File: config.mk
export PLATFORM = asap7
export DESIGN_NAME = ncl_dualrail_sink_flat
export DESIGN_NICKNAME = d
export VERILOG_FILES = /design/src/rtl/ncl_dualrail_sink_if.sv /design/src/rtl/ncl_dualrail_sink.sv /design/src/flat_wrapper.sv
export SDC_FILE = /design/constraint.sdc
export NUM_CORES = 1
export LEC_CHECK = 0
export ABC_AREA = 1
export BUFFER_PORTS_ARGS = -buffer_cell BUFx4_ASAP7_75t_R
export CORE_MARGIN = 2.5
export CORE_UTILIZATION = 61
export CORNER = TC
export DETAILED_ROUTE_END_ITERATION = 10
export GPL_ROUTABILITY_DRIVEN = 0
export PLACE_DENSITY = 0.83
export SETUP_SLACK_MARGIN = 50.0
export SLEW_MARGIN = 5
export SYNTH_ARGS = -nofsm -noshare
export SYNTH_HDL_FRONTEND = slang
export SYNTH_SLANG_ARGS = --single-unit
File: constraint.sdc
# times in ps, capacitances in fF
create_clock -name clk -period 770 [get_ports clk]
set_input_delay 38.5 -clock clk [delete_from_list [all_inputs] [get_ports clk]]
set_output_delay 38.5 -clock clk [all_outputs]
set_load 5 [all_outputs]
File: src/rtl/ncl_dualrail_sink_if.sv
// ncl_dualrail_sink_if: dual-rail word in, ko completion out, valid/ready word out plus count/error status
interface ncl_dualrail_sink_if #(parameter int DIGITS = 32);
    logic [DIGITS-1:0] rail1, rail0, out_data;
    logic ko, out_valid, out_ready, seq_err, illegal_err;
    logic [31:0] word_count;
    modport master(output rail1, rail0, out_ready, input ko, out_data, out_valid, word_count, seq_err, illegal_err);
    modport slave(input rail1, rail0, out_ready, output ko, out_data, out_valid, word_count, seq_err, illegal_err);
endinterface

File: src/rtl/ncl_dualrail_sink.sv
// ncl_dualrail_sink: clk/init_n plus bus (rails in, ko out, out_data/out_valid/out_ready, word_count, seq_err, illegal_err) -- NCL dual-rail to binary receiver
module ncl_dualrail_sink #(
    parameter int DIGITS = 32,
    parameter int SYNC_STAGES = 2,
    parameter int STABLE_CYCLES = 2
) (
    input logic clk,
    input logic init_n,
    ncl_dualrail_sink_if.slave bus
);
    localparam int CW = $clog2(STABLE_CYCLES + 1);
    localparam logic [CW-1:0] MAXC = CW'(STABLE_CYCLES - 1);
    typedef enum logic {WAIT_DATA, WAIT_NULL} state_t;
    state_t state, nxt;
    logic [SYNC_STAGES-1:0][DIGITS-1:0] s1, s0;
    logic [DIGITS-1:0] r1, r0, p1, p0, next_word;
    logic [CW-1:0] cnt;
    logic first_seen, same, stable, all_data, all_null, illegal, free, capture;
    assign r1 = s1[SYNC_STAGES-1];
    assign r0 = s0[SYNC_STAGES-1];
    assign bus.ko = state == WAIT_NULL;
    always_comb begin
        same = r1 == p1 && r0 == p0;
        stable = same && cnt >= MAXC;
        all_data = &(r1 ^ r0);
        all_null = ~|(r1 | r0);
        illegal = |(r1 & r0);
        free = !bus.out_valid || bus.out_ready;
        capture = state == WAIT_DATA && stable && all_data && free;
        next_word = bus.out_data + 1'b1;
        nxt = capture ? WAIT_NULL : (state == WAIT_NULL && stable && all_null) ? WAIT_DATA : state;
    end
    always_ff @(posedge clk)
        state <= !init_n ? WAIT_DATA : nxt;
    always_ff @(posedge clk) begin
        if (!init_n) begin
            s1 <= '0;
            s0 <= '0;
            p1 <= '0;
            p0 <= '0;
            cnt <= '0;
            first_seen <= 1'b0;
            bus.out_data <= '0;
            bus.out_valid <= 1'b0;
            bus.word_count <= '0;
            bus.seq_err <= 1'b0;
            bus.illegal_err <= 1'b0;
        end else begin
            s1 <= {s1[SYNC_STAGES-2:0], bus.rail1};
            s0 <= {s0[SYNC_STAGES-2:0], bus.rail0};
            p1 <= r1;
            p0 <= r0;
            cnt <= !same ? '0 : (cnt == MAXC ? cnt : cnt + 1'b1);
            if (capture) begin
                bus.out_data <= r1;
                bus.out_valid <= 1'b1;
                bus.word_count <= bus.word_count + 1'b1;
                bus.seq_err <= bus.seq_err | (first_seen && r1 != next_word);
                first_seen <= 1'b1;
            end else if (bus.out_ready)
                bus.out_valid <= 1'b0;
            if (stable && illegal)
                bus.illegal_err <= 1'b1;
        end
    end
endmodule

File: src/flat_wrapper.sv
// flat-port wrapper written by rule: the top's interface ports become plain ports
module ncl_dualrail_sink_flat 
#(
    parameter int DIGITS = 32,
    parameter int SYNC_STAGES = 2,
    parameter int STABLE_CYCLES = 2
)
  (clk, init_n, bus_rail1, bus_rail0, bus_out_ready, bus_ko, bus_out_data, bus_out_valid, bus_word_count, bus_seq_err, bus_illegal_err);
  ncl_dualrail_sink_if #(.DIGITS(DIGITS)) bus_i ();
  input logic clk;
  input logic init_n;
  input wire logic [$bits(bus_i.rail1)-1:0] bus_rail1;
  input wire logic [$bits(bus_i.rail0)-1:0] bus_rail0;
  input wire logic [$bits(bus_i.out_ready)-1:0] bus_out_ready;
  output wire logic [$bits(bus_i.ko)-1:0] bus_ko;
  output wire logic [$bits(bus_i.out_data)-1:0] bus_out_data;
  output wire logic [$bits(bus_i.out_valid)-1:0] bus_out_valid;
  output wire logic [$bits(bus_i.word_count)-1:0] bus_word_count;
  output wire logic [$bits(bus_i.seq_err)-1:0] bus_seq_err;
  output wire logic [$bits(bus_i.illegal_err)-1:0] bus_illegal_err;
  assign bus_i.rail1 = bus_rail1;
  assign bus_i.rail0 = bus_rail0;
  assign bus_i.out_ready = bus_out_ready;
  assign bus_ko = bus_i.ko;
  assign bus_out_data = bus_i.out_data;
  assign bus_out_valid = bus_i.out_valid;
  assign bus_word_count = bus_i.word_count;
  assign bus_seq_err = bus_i.seq_err;
  assign bus_illegal_err = bus_i.illegal_err;
  ncl_dualrail_sink #(.DIGITS(DIGITS), .SYNC_STAGES(SYNC_STAGES), .STABLE_CYCLES(STABLE_CYCLES)) u_core (.clk(clk), .init_n(init_n), .bus(bus_i));
endmodule
==> metrics.md, run 1 <==
| Metric | Value |
|---|---|
| Status | `completed` |
| Buf/Inv on CP | `3` |
| Synth Area per Inst | `0.137 um2` |
| Rel. slew slack | `17.3%` |
| Die Width | `22.4 um` |
| WP data arrival | `562 ps` |
| Setup TNS | `0 ps` |
| Crit-path leading delay family | `simple AND/OR/NAND/NOR gates` |
| RSZ-0062 raised after global routing | `false` |
| Hold Path Depth | `5` |
| Endpoint class of the critical path | `flip-flop` |
| Register bit count reported by yosys | `263` |
| Routed Antenna Nets | `0` |
| Via count | `11700` |
| Layout Area Growth over Synthesis | `18.4%` |
| Synth top area cells | `DFFHQNx1 (41%), NOR2x1 (12%), XOR2x2 (11%)` |
| Peak VDD IR | `2.23 mV` |
| HPWL after DPL | `2650 um` |
| CTS Buf Count | `31` |
| Clk Latency, worst-skew pair | `106 ps` |
| Syn Std Cell Area | `185 um2` |
| CTS-repair resized insts | `0` |
| Initial core utilization | `62.7%` |
| Final #Nets | `1702` |
| Crit path kind | `flip-flop to flip-flop` |
| # DRC | `0` |
| Rows | `63` |
| Hold-fix buffers, CTS | `194` |
| Net Count, Synth | `1413` |
| Post-layout min period | `480 ps` |
| Post-synthesis instance total | `1346` |
| Total Routing Usage GR | `8.76%` |
| Power Density | `3880 nW/um2` |
| # diodes | `0` |
| Port Buffers | `134` |
| Final worst setup slack | `290 ps` |
| Wire per inst | `2.08 um` |
| Clk slew on worst S/H paths | `17 ps` |
| Distinct cells, synth | `31` |
| Reg2reg setup slack | `290 ps` |
| Fmax achieved | `2080 MHz` |
| CTS root buffer | `BUFx4` |
| CTS sink cnt | `263` |
| P_leak | `200 nW` |
| Total design power | `0.000849 W` |
| Top_reg_cell synth | `DFFHQNx1` |
| Synth area leader | `DFFHQNx1` |
| Die height | `22.4 um` |
| Largest net degree at the start of global routing | `73` |
| Register area share after synthesis | `41.5%` |
| CP max stage cell | `DFFHQNx1` |
| DR iter-0 viols | `224` |
| Yosys top cell area share | `41.5%` |
| R2R Path End | `u_core.bus.out_data[18]` |
| Critical Path RT | `852 ps` |
| First-pass GRT wire length | `5790 um` |
| Drt first pass iters | `4` |
| DIE AREA | `502 um2` |
| Layout cell share with drive strength beyond 1 | `39.8%` |
| IO Pins | `135` |
| Pre-CTS setup slack | `278 ps` |
| Fin Clk Skew | `10.6 ps` |
| Crit-path cells | `XOR2x2, NOR2x1, AND4x1, NAND2x1, NOR2x2, NAND3x2, NOR2x2, INVx3, BUFx24, BUFx16f, NAND2x1, AOI21x1` |
| Max Cap Viol | `0` |
| Vias per inst | `6.55` |
| Startpoint types | `flip-flop` |
| Final period util | `62.3%` |
| Min Hold Slack | `6.23 ps` |
| Measured slew at the worst slew-check pin | `265 ps` |
| Total Routed Length | `3720 um` |
| CTS tree | `done` |
| R2R cell count | `12` |
| Final design utilization | `74.2%` |
| CP Max Fanout | `34` |
| Fillers | `1373` |
| HP Start | `bus_out_ready` |
| Reg2reg start | `u_core.r1[2]` |
| Core Area | `295 um2` |
| H-Tree Depth | `1` |
| Largest stage delay on the critical path | `83 ps` |
| Asr flop ratio synth | `0%` |
| Max Slew Vio Count | `0` |
| CTS Buffer Depth | `3` |
| Final setup fails | `0` |
| Cell with the most instances after synthesis | `DFFHQNx1` |
| Min-Delay Path Class | `input pin to flip-flop` |
| Vias in the first global route | `11300` |
| Yosys warning count | `1` |
| Hold Path Sink | `u_core.bus.out_valid` |
| Grt ovf | `0` |
| Post-CTS setup buffers | `0` |
| Final hold violation count | `0` |
| Commonest cells post-synth | `DFFHQNx1 (263), NOR2x1 (243), NAND2x1 (187), XOR2x2 (124), INVx1 (90)` |
logic make-up after synthesis:
| group | share of synthesized area (%) |
|---|---|
| xor gates and xnor gates | 13.1 |
| AOI/OAI and AO/OA | 6.19 |
| buffers and inverters | 6.04 |
| DFF | 41.5 |
| and+or+nand+nor | 33.2 |
placed cells by master (no fill, tap or decap), drive strengths merged:
cell	synthesis	final
NAND3	16	16
OR2	10	10
XNOR2	27	27
OA22	8	8
OR4	10	10
NOR2	247	247
AND2	81	81
OA21	5	5
AND3	35	35
NOR3	6	6
NAND2	190	190
AO21	1	1
OR3	35	35
XOR2	124	124
AOI21	74	74
AND5	7	7
DFFHQN	263	263
OA211	1	1
BUF	78	390
AND4	29	29
OAI21	6	6
INV	92	94
AO31	1	1
power by group:
| group | total, W | internal (W) | leakage [nW] | switching, W |
|---|---|---|---|---|
| combinational | 0.0000806 | 0.0000481 | 130 | 0.0000324 |
| clock | 0.000341 | 0.000197 | 11.0 | 0.000144 |
| sequential | 0.000427 | 0.000415 | 58.6 | 0.0000122 |
| total | 0.000849 | 0.000660 | 200 | 0.000189 |
metrics by stage:
stage          cells  cell area (um2)
2_1_floorplan   1346              185
3_3_place_gp    1532              196
3_5_place_dp    1532              196
4_1_cts         1784              218
5_1_grt         1786              219
6_report        1786              219
worst max-delay path by stage:
stage                                         from                   endpoint  slack (ps)  cells past startpoint
after floorplan           u_core.bus.word_count[0]  u_core.bus.word_count[29]         419                     12
after global placement                u_core.r1[2]   u_core.bus.word_count[2]         288                     10
after detailed placement              u_core.r1[1]    u_core.bus.out_data[24]         278                     10
after CTS                             u_core.r1[1]  u_core.bus.word_count[15]         267                     10
after global routing                  u_core.r1[1]    u_core.bus.out_data[22]         276                     12
final                                 u_core.r1[2]    u_core.bus.out_data[18]         290                     12
layout make-up:
cell class / count / area (um2) / share of cell area [%]
multi-input cells: 913 / 97.0 / 44.3
flip-flops and latches: 263 / 76.7 / 35.0
repair buffers: 334 / 29.0 / 13.2
clock buffers: 56 / 8.22 / 3.76
inverters: 92 / 4.11 / 1.88
well taps: 126 / 3.67 / 1.68
clock inverters: 2 / 0.190 / 0.0866
worst reg2reg max path, stage by stage, from the launching register on:
cell and delay [ps]:
DFFHQNx1 83, XOR2x2 48, NOR2x1 10, AND4x1 20, NAND2x1 20, NOR2x2 19, NAND3x2 67, NOR2x2 40
INVx3 23, BUFx24 35, BUFx16f 42, NAND2x1 36, AOI21x1 14
per-layer routing:
metal | routed length, um | up-vias | track usage, %
M1 | - | 4765 | -
M2 | 1300 | 6168 | 17.5
M3 | 1890 | 626 | 19.2
M4 | 375 | 134 | 3.36
M5 | 149 | 0 | 2.20
M6 | 0 | 0 | 0
M7 | 0 | - | 0
state kept, by name, summed over array words and instances, names as in the netlist, 2 cells and up:
name,count
u_core.s0,32
u_core.cnt,2
u_core.p1,32
u_core.bus.word_count,32
u_core.r0,32
u_core.s1,32
u_core.r1,32
u_core.bus.out_data,32
u_core.p0,32
Power figures use the tool's default switching activity.
==> inputs of run 2 (changes only) <==
--- a/config.mk
+++ b/config.mk
@@ -5,14 +5,14 @@
 export SDC_FILE = /design/constraint.sdc
 export NUM_CORES = 1
 export LEC_CHECK = 0
-export ABC_AREA = 1
+export ABC_AREA = 0
 export BUFFER_PORTS_ARGS = -buffer_cell BUFx4_ASAP7_75t_R
 export CORE_MARGIN = 2.5
-export CORE_UTILIZATION = 61
+export CORE_UTILIZATION = 59
 export CORNER = TC
 export DETAILED_ROUTE_END_ITERATION = 10
 export GPL_ROUTABILITY_DRIVEN = 0
-export PLACE_DENSITY = 0.83
+export PLACE_DENSITY = 0.82
 export SETUP_SLACK_MARGIN = 50.0
 export SLEW_MARGIN = 5
 export SYNTH_ARGS = -nofsm -noshare
==> constraint.sdc (replaced) <==
# times in ps, capacitances in fF
create_clock -name clk -period 450 [get_ports clk]
set_input_delay 22.5 -clock clk [delete_from_list [all_inputs] [get_ports clk]]
set_output_delay 22.5 -clock clk [all_outputs]
set_load 5 [all_outputs]
==> run 2 against run 1 <==
Die area down 7.5%. Critical endpoint is now u_core.bus.word_count[9]. Register-to-register slack got worse by 260 ps. Core utilization is 5.4 points higher. Sequential share of layout area rose by 1.1 points. Final cell count decreased by 2.9%. Highest routed layer is now M6. Clock-buffer cell count shrank 6. Sequential cell count did not move. Largest cell class is now flip-flops and latches. First-iteration DRC count is 42% higher.
==> metrics.md, run 2 <==
| Metric | Value |
|---|---|
| Final #Nets | `1661 (-2.4%)` |
| Core Area | `267 um2 (-9.5%)` |
| Top_reg_cell synth | `DFFHQNx1` |
| Compound-Gate Fraction of Synth Area | `9.17% (+3.0 points)` |
| Setup TNS | `0 ps (unchanged)` |
| XOR/XNOR Fraction of Synth Area | `11.9% (-1.2 points)` |
| Min-Delay Path Class | `input pin to flip-flop` |
| Die Width | `21.5 um (-3.8%)` |
| HPWL after DPL | `2700 um (+1.9%)` |
| Final period util | `93.2% (+31 points)` |
| P_leak | `212 nW (+6.0%)` |
| Yosys top cell area share | `47.5% (+6.0 points)` |
| Largest net degree at the start of global routing | `93 (+27%)` |
| Gr busiest metal | `M3` |
| # diodes | `0 (unchanged)` |
| Via count | `12400 (+5.9%)` |
| Vias in the first global route | `11400 (+0.45%)` |
| Rows | `60 (-4.8%)` |
| Commonest cells after routing, fill and taps aside | `BUFx2 (273), DFFHQNx1 (253), BUFx4 (137)` |
| Synth top area cells | `DFFHQNx1 (47%), XNOR2x2 (11%), AND2x2 (6.8%)` |
| RSZ-0062 raised after global routing | `true` |
| CTS Buffer Depth | `3 (unchanged)` |
| # DRC | `0 (unchanged)` |
| Adder-Cell Fraction of Synth Area | `0.0812% (+0.081 points)` |
| Clk Latency, worst-skew pair | `109 ps (+2 ps)` |
| Clk slew on worst S/H paths | `17 ps (about the same)` |
| Peak VDD IR | `4.74 mV (+110%)` |
| Critical Path Start | `u_core.r1[11]` |
| M2 usage | `20.4% (+3.0 points)` |
| DIE AREA | `464 um2 (-7.5%)` |
| Power Density | `6800 nW/um2 (+75%)` |
| Clock Power Share | `38.3% (-1.9 points)` |
| CP Max Fanout | `6 (-82%)` |
| Layout Area Growth over Synthesis | `31.4%` |
| Status | `completed` |
| Total Routing Usage GR | `10.3% (+1.6 points)` |
| Post-synthesis instance total | `1120 (-17%)` |
| CTS tree | `done` |
| Asr flop ratio synth | `0% (unchanged)` |
| Final setup fails | `0 (unchanged)` |
| Distinct cells, synth | `33 (+6.5%)` |
| First-pass GRT wire length | `6150 um (+6.2%)` |
| Post-layout min period | `419 ps (-60.3 ps)` |
| Post-synthesis simple-gate area fraction | `25.5% (-7.7 points)` |
| Internal | `0.00112 W (+69%)` |
| Wire per inst | `2.40 um (+15%)` |
| DP Area | `179 um2 (-8.6%)` |
| Crit path kind | `flip-flop to flip-flop` |
| Reg2reg start | `u_core.r1[11]` |
| Total Routed Length | `4170 um (+12%)` |
| Fin Clk Skew | `12.3 ps (+1.71 ps)` |
| R2R cell count | `10 (-2)` |
| WP data arrival | `507 ps (-55 ps)` |
| Commonest cells post-synth | `DFFHQNx1 (263), AND2x2 (126), XNOR2x2 (115), NOR2x1 (114), INVx1 (104)` |
| Cell with the most instances after synthesis | `DFFHQNx1` |
| Max Cap Viol | `0 (unchanged)` |
| End point of the critical path | `u_core.bus.word_count[9]` |
| DR iter-0 viols | `317 (+42%)` |
| IO Pins | `135 (unchanged)` |
| Grt ovf | `0 (unchanged)` |
| Largest family of logic cells by synthesized area | `simple AND/OR/NAND/NOR gates` |
| Max Slew Vio Count | `0 (unchanged)` |
| Port Buffers | `134 (unchanged)` |
| CTS sink cnt | `263 (unchanged)` |
| Switching share of power | `22.6% (+0.36 points)` |
| Commonest non-fill, non-tap cell in the layout | `BUFx2` |
| Register area share after synthesis | `47.5% (+6.0 points)` |
| Die height | `21.5 um (-3.8%)` |
| M4 usage | `4.11% (+0.76 points)` |
| Final hold violation count | `0 (unchanged)` |
| Critical Path RT | `538 ps (-314 ps)` |
| Syn Std Cell Area | `162 um2 (-13%)` |
| Layout cell share with drive strength beyond 1 | `55.7% (+16 points)` |
| Yosys warning count | `1 (unchanged)` |
| Seq pwr share | `50.3% (about the same)` |
| Reg2reg setup slack | `31 ps (-260 ps)` |
| Synth Area per Inst | `0.144 um2 (+5.1%)` |
| Vias per inst | `7.14 (+9.1%)` |
| Synth area leader | `DFFHQNx1` |
| Measured slew at the worst slew-check pin | `179 ps (-85.4 ps)` |
| Endpoint class of the critical path | `flip-flop` |
| Combinational power share | `11.4% (+1.9 points)` |
| Net Count, Synth | `1187 (-16%)` |
| Fmax achieved | `2380 MHz (+14%)` |
| R2R Path End | `u_core.bus.word_count[9]` |
| Initial core utilization | `60.6% (-2.1 points)` |
| Rel. slew slack | `44.0% (+27 points)` |
| H-Tree Depth | `1 (unchanged)` |
| Startpoint types | `flip-flop` |
| Global Route M3 Usage | `22.9% (+3.7 points)` |
| CTS Buf Count | `30 (-3.2%)` |
| Net Switching | `0.000326 W (+73%)` |
| Fin area | `212 um2 (-3.0%)` |
| Drt first pass iters | `4 (unchanged)` |
| Register bit count reported by yosys | `263 (unchanged)` |
| CTS root buffer | `BUFx4` |
| Routed Antenna Nets | `0 (unchanged)` |
## run 2: changes by cell type after synthesis, moves of 45 or more
cell     change
AOI21x1     -68
XOR2x2     -119
NAND2x1    -180
OA211x2     +48
NOR2x1     -129
XNOR2x2     +88
AND2x2      +45
## run 2: worst min path at each step
| stage | end | from | depth (start not counted) |
|---|---|---|---|
| floorplan | u_core.s0[0] | bus_rail0[0] | 1 |
| global placement | u_core.r1[6] | u_core.s1[6] | 1 |
| detailed placement | u_core.r1[21] | u_core.s1[21] | 1 |
| finish | u_core.s1[18] | bus_rail1[18] | 6 |
| global route | u_core.s1[18] | bus_rail1[18] | 6 |
| CTS | u_core.bus.word_count[20] | init_n | 3 |
## run 2: cells by family after synthesis
logic type | count (synthesis)
AND/OR/NAND/NOR | 445
flip-flops | 263
buffers and inverters | 168
AO/OA/AOI/OAI | 123
XOR/XNOR | 120
adder cells (fa/ha/maj) | 1
## run 2: through the flow
stage | power, W | setup WS, ps | hold slack, ps | util (%) | std cells
final | 0.00144 | 30.5 | 7.63 | 79.6 | 1735
after global routing | 0.00147 | 27.7 | 2.80 | 79.6 | 1735
after CTS | 0.00143 | 32.3 | 0.267 | 78.9 | 1721
after detailed placement | 0.000861 | 18.6 | 49.3 | 67.0 | 1363
after global placement | 0.000860 | 23.8 | 49.0 | 67.0 | 1363
after floorplan | 0.000831 | 39.7 | 28.5 | - | 1120
## run 2: final cells by class
cell class	instances	area, um2
inverter	104	4.59
fill	1011	54.5
clock inverter	3	0.496
timing repair buffer	504	43.6
tap	120	3.50
multi-input combinational	691	76.0
sequential	263	76.8
clock buffer	50	7.33
## run 2: timing repair
action,in CTS,in global routing
cloned,4,1
setup buffers,41,12
hold buffers,260,1
gates resized for setup,26,20
endpoints found under the setup margin,61,67
endpoints found under the hold margin,68,2
pin swaps,39,34
## run 2: power by group through the flow
stage / Sequential, W / Combinational [W] / Clock (W)
detailed placement: 0.000749 / 0.000113 / 0
CTS: 0.000725 / 0.000157 / 0.000548
finish: 0.000725 / 0.000164 / 0.000553
global placement: 0.000748 / 0.000112 / 0
global route: 0.000725 / 0.000169 / 0.000574
floorplan: 0.000746 / 0.0000847 / 0
## run 2: per-layer routing
layer	vias up	wire length (um)
M1	4686	-
M2	6603	1320
M3	919	2150
M4	176	527
M5	4	165
M6	0	9
M7	-	0
## run 2: worst max-delay path: stages, from the launching register on
cell	delay, ps
DFFHQNx1	63
BUFx6f	28
OAI22x1	13
OR4x1	40
OR4x1	39
OR5x1	48
OR4x1	47
BUFx6f	24
OR4x1	44
XNOR2x2	32
AND2x2	19
==> inputs of run 3 (changes only) <==
--- a/config.mk
+++ b/config.mk
@@ -6,13 +6,13 @@
 export NUM_CORES = 1
 export LEC_CHECK = 0
 export ABC_AREA = 0
-export BUFFER_PORTS_ARGS = -buffer_cell BUFx4_ASAP7_75t_R
 export CORE_MARGIN = 2.5
-export CORE_UTILIZATION = 59
+export CORE_UTILIZATION = 61
 export CORNER = TC
 export DETAILED_ROUTE_END_ITERATION = 10
+export DONT_BUFFER_PORTS = 1
 export GPL_ROUTABILITY_DRIVEN = 0
-export PLACE_DENSITY = 0.82
+export PLACE_DENSITY = 0.79
 export SETUP_SLACK_MARGIN = 50.0
 export SLEW_MARGIN = 5
 export SYNTH_ARGS = -nofsm -noshare
==> run 3 against run 2 <==
The flow now finishes with violations (hold timing). Final cell count up 4.4%. Total power is 2.8% higher. Hold slack worse by 72 ps.
==> metrics.md, run 3 (synthesized netlist as in run 2, its figures left out) <==
| Metric | Value |
|---|---|
| Status | `finished with violations` |
| Failing checks | `hold timing` |
| CP max stage cell | `DFFHQNx1` |
| First-pass GRT wire length | `5870 um (-4.5%)` |
| Rel. slew slack | `32.9% (-11 points)` |
| Largest stage delay on the critical path | `80 ps (+17 ps)` |
| Crit-path cells | `NOR2x1, OR5x1, OR4x1, OR5x1, OR4x2, OR4x1, BUFx6f, OA211x2, AO21x1` |
| WP data arrival | `537 ps (+29 ps)` |
| Measured slew at the worst slew-check pin | `215 ps (+35.2 ps)` |
| Die height | `21.3 um (-1.3%)` |
| Layout cell share with drive strength beyond 1 | `57.2% (+1.4 points)` |
| Total Routed Length | `4880 um (+17%)` |
| Clk Latency, worst-skew pair | `105 ps (-4 ps)` |
| Peak VDD IR | `5.03 mV (+6.0%)` |
| Global Route M3 Usage | `21.8% (-1.1 points)` |
| Min-Delay Path Class | `input pin to flip-flop` |
| # DRC | `0 (unchanged)` |
| Grt ovf | `0 (unchanged)` |
| DP Area | `165 um2 (-7.6%)` |
| Crit-path leading delay family | `simple AND/OR/NAND/NOR gates` |
| Wire per inst | `2.69 um (+12%)` |
| Min Hold Slack | `-64.0 ps (-71.6 ps)` |
| Buf/Inv on CP | `1 (-1)` |
| Max Slew Vio Count | `0 (unchanged)` |
| H-Tree Depth | `1 (unchanged)` |
| Via count | `13400 (+8.1%)` |
| Endpoint class of the critical path | `flip-flop` |
| Startpoint types | `flip-flop` |
| DIE AREA | `453 um2 (-2.5%)` |
| Final setup fails | `0 (unchanged)` |
| Vias in the first global route | `10800 (-4.8%)` |
| CTS root buffer | `BUFx4` |
| Final hold violation count | `39 (+39)` |
| Commonest cells after routing, fill and taps aside | `BUFx2 (490), DFFHQNx1 (260), AND2x2 (126)` |
| Fin area | `214 um2 (+0.83%)` |
| Gr busiest metal | `M3` |
| Fmax achieved | `2270 MHz (-4.6%)` |
| Die Width | `21.3 um (-1.3%)` |
| Initial core utilization | `62.6% (+2.1 points)` |
| Layout Area Growth over Synthesis | `32.5%` |
| CTS Buf Count | `30 (unchanged)` |
| Rows | `59 (-1.7%)` |
| Clk slew on worst S/H paths | `18 ps (about the same)` |
| CTS sink cnt | `263 (unchanged)` |
| Crit path kind | `flip-flop to flip-flop` |
| Max Cap Viol | `0 (unchanged)` |
| Post-layout min period | `440 ps (+20.4 ps)` |
| CP Max Fanout | `7 (+1)` |
| P_leak | `209 nW (-1.5%)` |
| CTS Buffer Depth | `3 (unchanged)` |
| DR iter-0 viols | `425 (+34%)` |
| Power Density | `6930 nW/um2 (+2.0%)` |
| Setup TNS | `0 ps (unchanged)` |
| Critical Path RT | `547 ps (+9 ps)` |
| CTS tree | `done` |
| IO Pins | `135 (unchanged)` |
| RSZ-0062 raised after global routing | `true` |
| Port Buffers | `0 (-100%)` |
| Final period util | `97.7% (+4.5 points)` |
| Fin Clk Skew | `9.86 ps (-2.45 ps)` |
| # diodes | `0 (unchanged)` |
| Routed Antenna Nets | `0 (unchanged)` |
| Final #Nets | `1738 (+4.6%)` |
| Drt first pass iters | `5 (+1)` |
| M2 usage | `20.3% (-0.16 points)` |
| Commonest non-fill, non-tap cell in the layout | `BUFx2` |
| Vias per inst | `7.39 (+3.6%)` |
| Largest net degree at the start of global routing | `169 (+82%)` |
| HPWL after DPL | `2650 um (-2.2%)` |
| M4 usage | `4.05% (-0.061 points)` |
| Total Routing Usage GR | `10.1% (-0.25 points)` |
| Core Area | `258 um2 (-3.3%)` |
[run 3: changes by cell type in the layout (fill, tap and decap cells not counted), sizes merged]
cell	before	now
BUF	554	634
CKINVDC	1	0
INV	106	105
NOR2	114	115
OR4	43	42
[run 3: through the flow]
step	hold WS (ps)	power [W]	std cells	utilization [%]	setup WS, ps
2_1_floorplan	28.5	0.000831	1120	-	39.7
3_3_place_gp	28.7	0.000840	1230	64.0	13.9
3_5_place_dp	28.8	0.000840	1230	64.0	9.68
4_1_cts	-67.5	0.00143	1582	76.3	27.5
5_1_grt	-71.1	0.00151	1811	83.0	11.3
6_report	-64.0	0.00148	1811	83.0	10.1
[run 3: worst paths after layout]
path | from | end | slack (ps) | depth (start not counted)
setup / recovery | u_core.r1[9] | u_core.bus.word_count[28] | 10 | 9
hold / removal | init_n | u_core.bus.word_count[19] | -64 | 1
setup reg to reg | u_core.r1[9] | u_core.bus.word_count[28] | 10 | 9
hold reg to reg | u_core.s1[9] | u_core.r1[9] | 46 | 1
[run 3: layout make-up]
class	instances	area, um2
flip-flops and latches	263	76.7
inverters	104	4.59
fillers	861	44.0
multi-input cells	691	75.9
repair buffers	581	45.3
well taps	118	3.44
clock inverters	1	0.0729
clock buffers	53	8.09
[run 3: repair_timing]
item                                   4_1_cts  5_1_grt
hold buffers                               265      217
setup buffers                               26       11
endpoints found under the hold margin      209      139
pin swaps                                   12       12
setup endpoints to repair                   58       67
cloned                                       7        1
[run 3: power breakdown]
part           switching, W  internal (W)  total, W
registers         0.0000167      0.000709  0.000726
logic             0.0000630      0.000106  0.000169
clock network      0.000254      0.000334  0.000588
[run 3: worst reg2reg max path, stage delays in order (launching register included)]
cell      delay (ps)
DFFHQNx1          80
NOR2x1            28
OR5x1             49
OR4x1             36
OR5x1             51
OR4x2             55
OR4x1             49
BUFx6f            26
OA211x2           33
AO21x1            25
[run 3: per-layer routing]
layer / routed length (um) / vias up
M7: 7 / -
M2: 1450 / 7170
M5: 228 / 10
M4: 643 / 208
M6: 4 / 4
M1: - / 4839
M3: 2540 / 1160
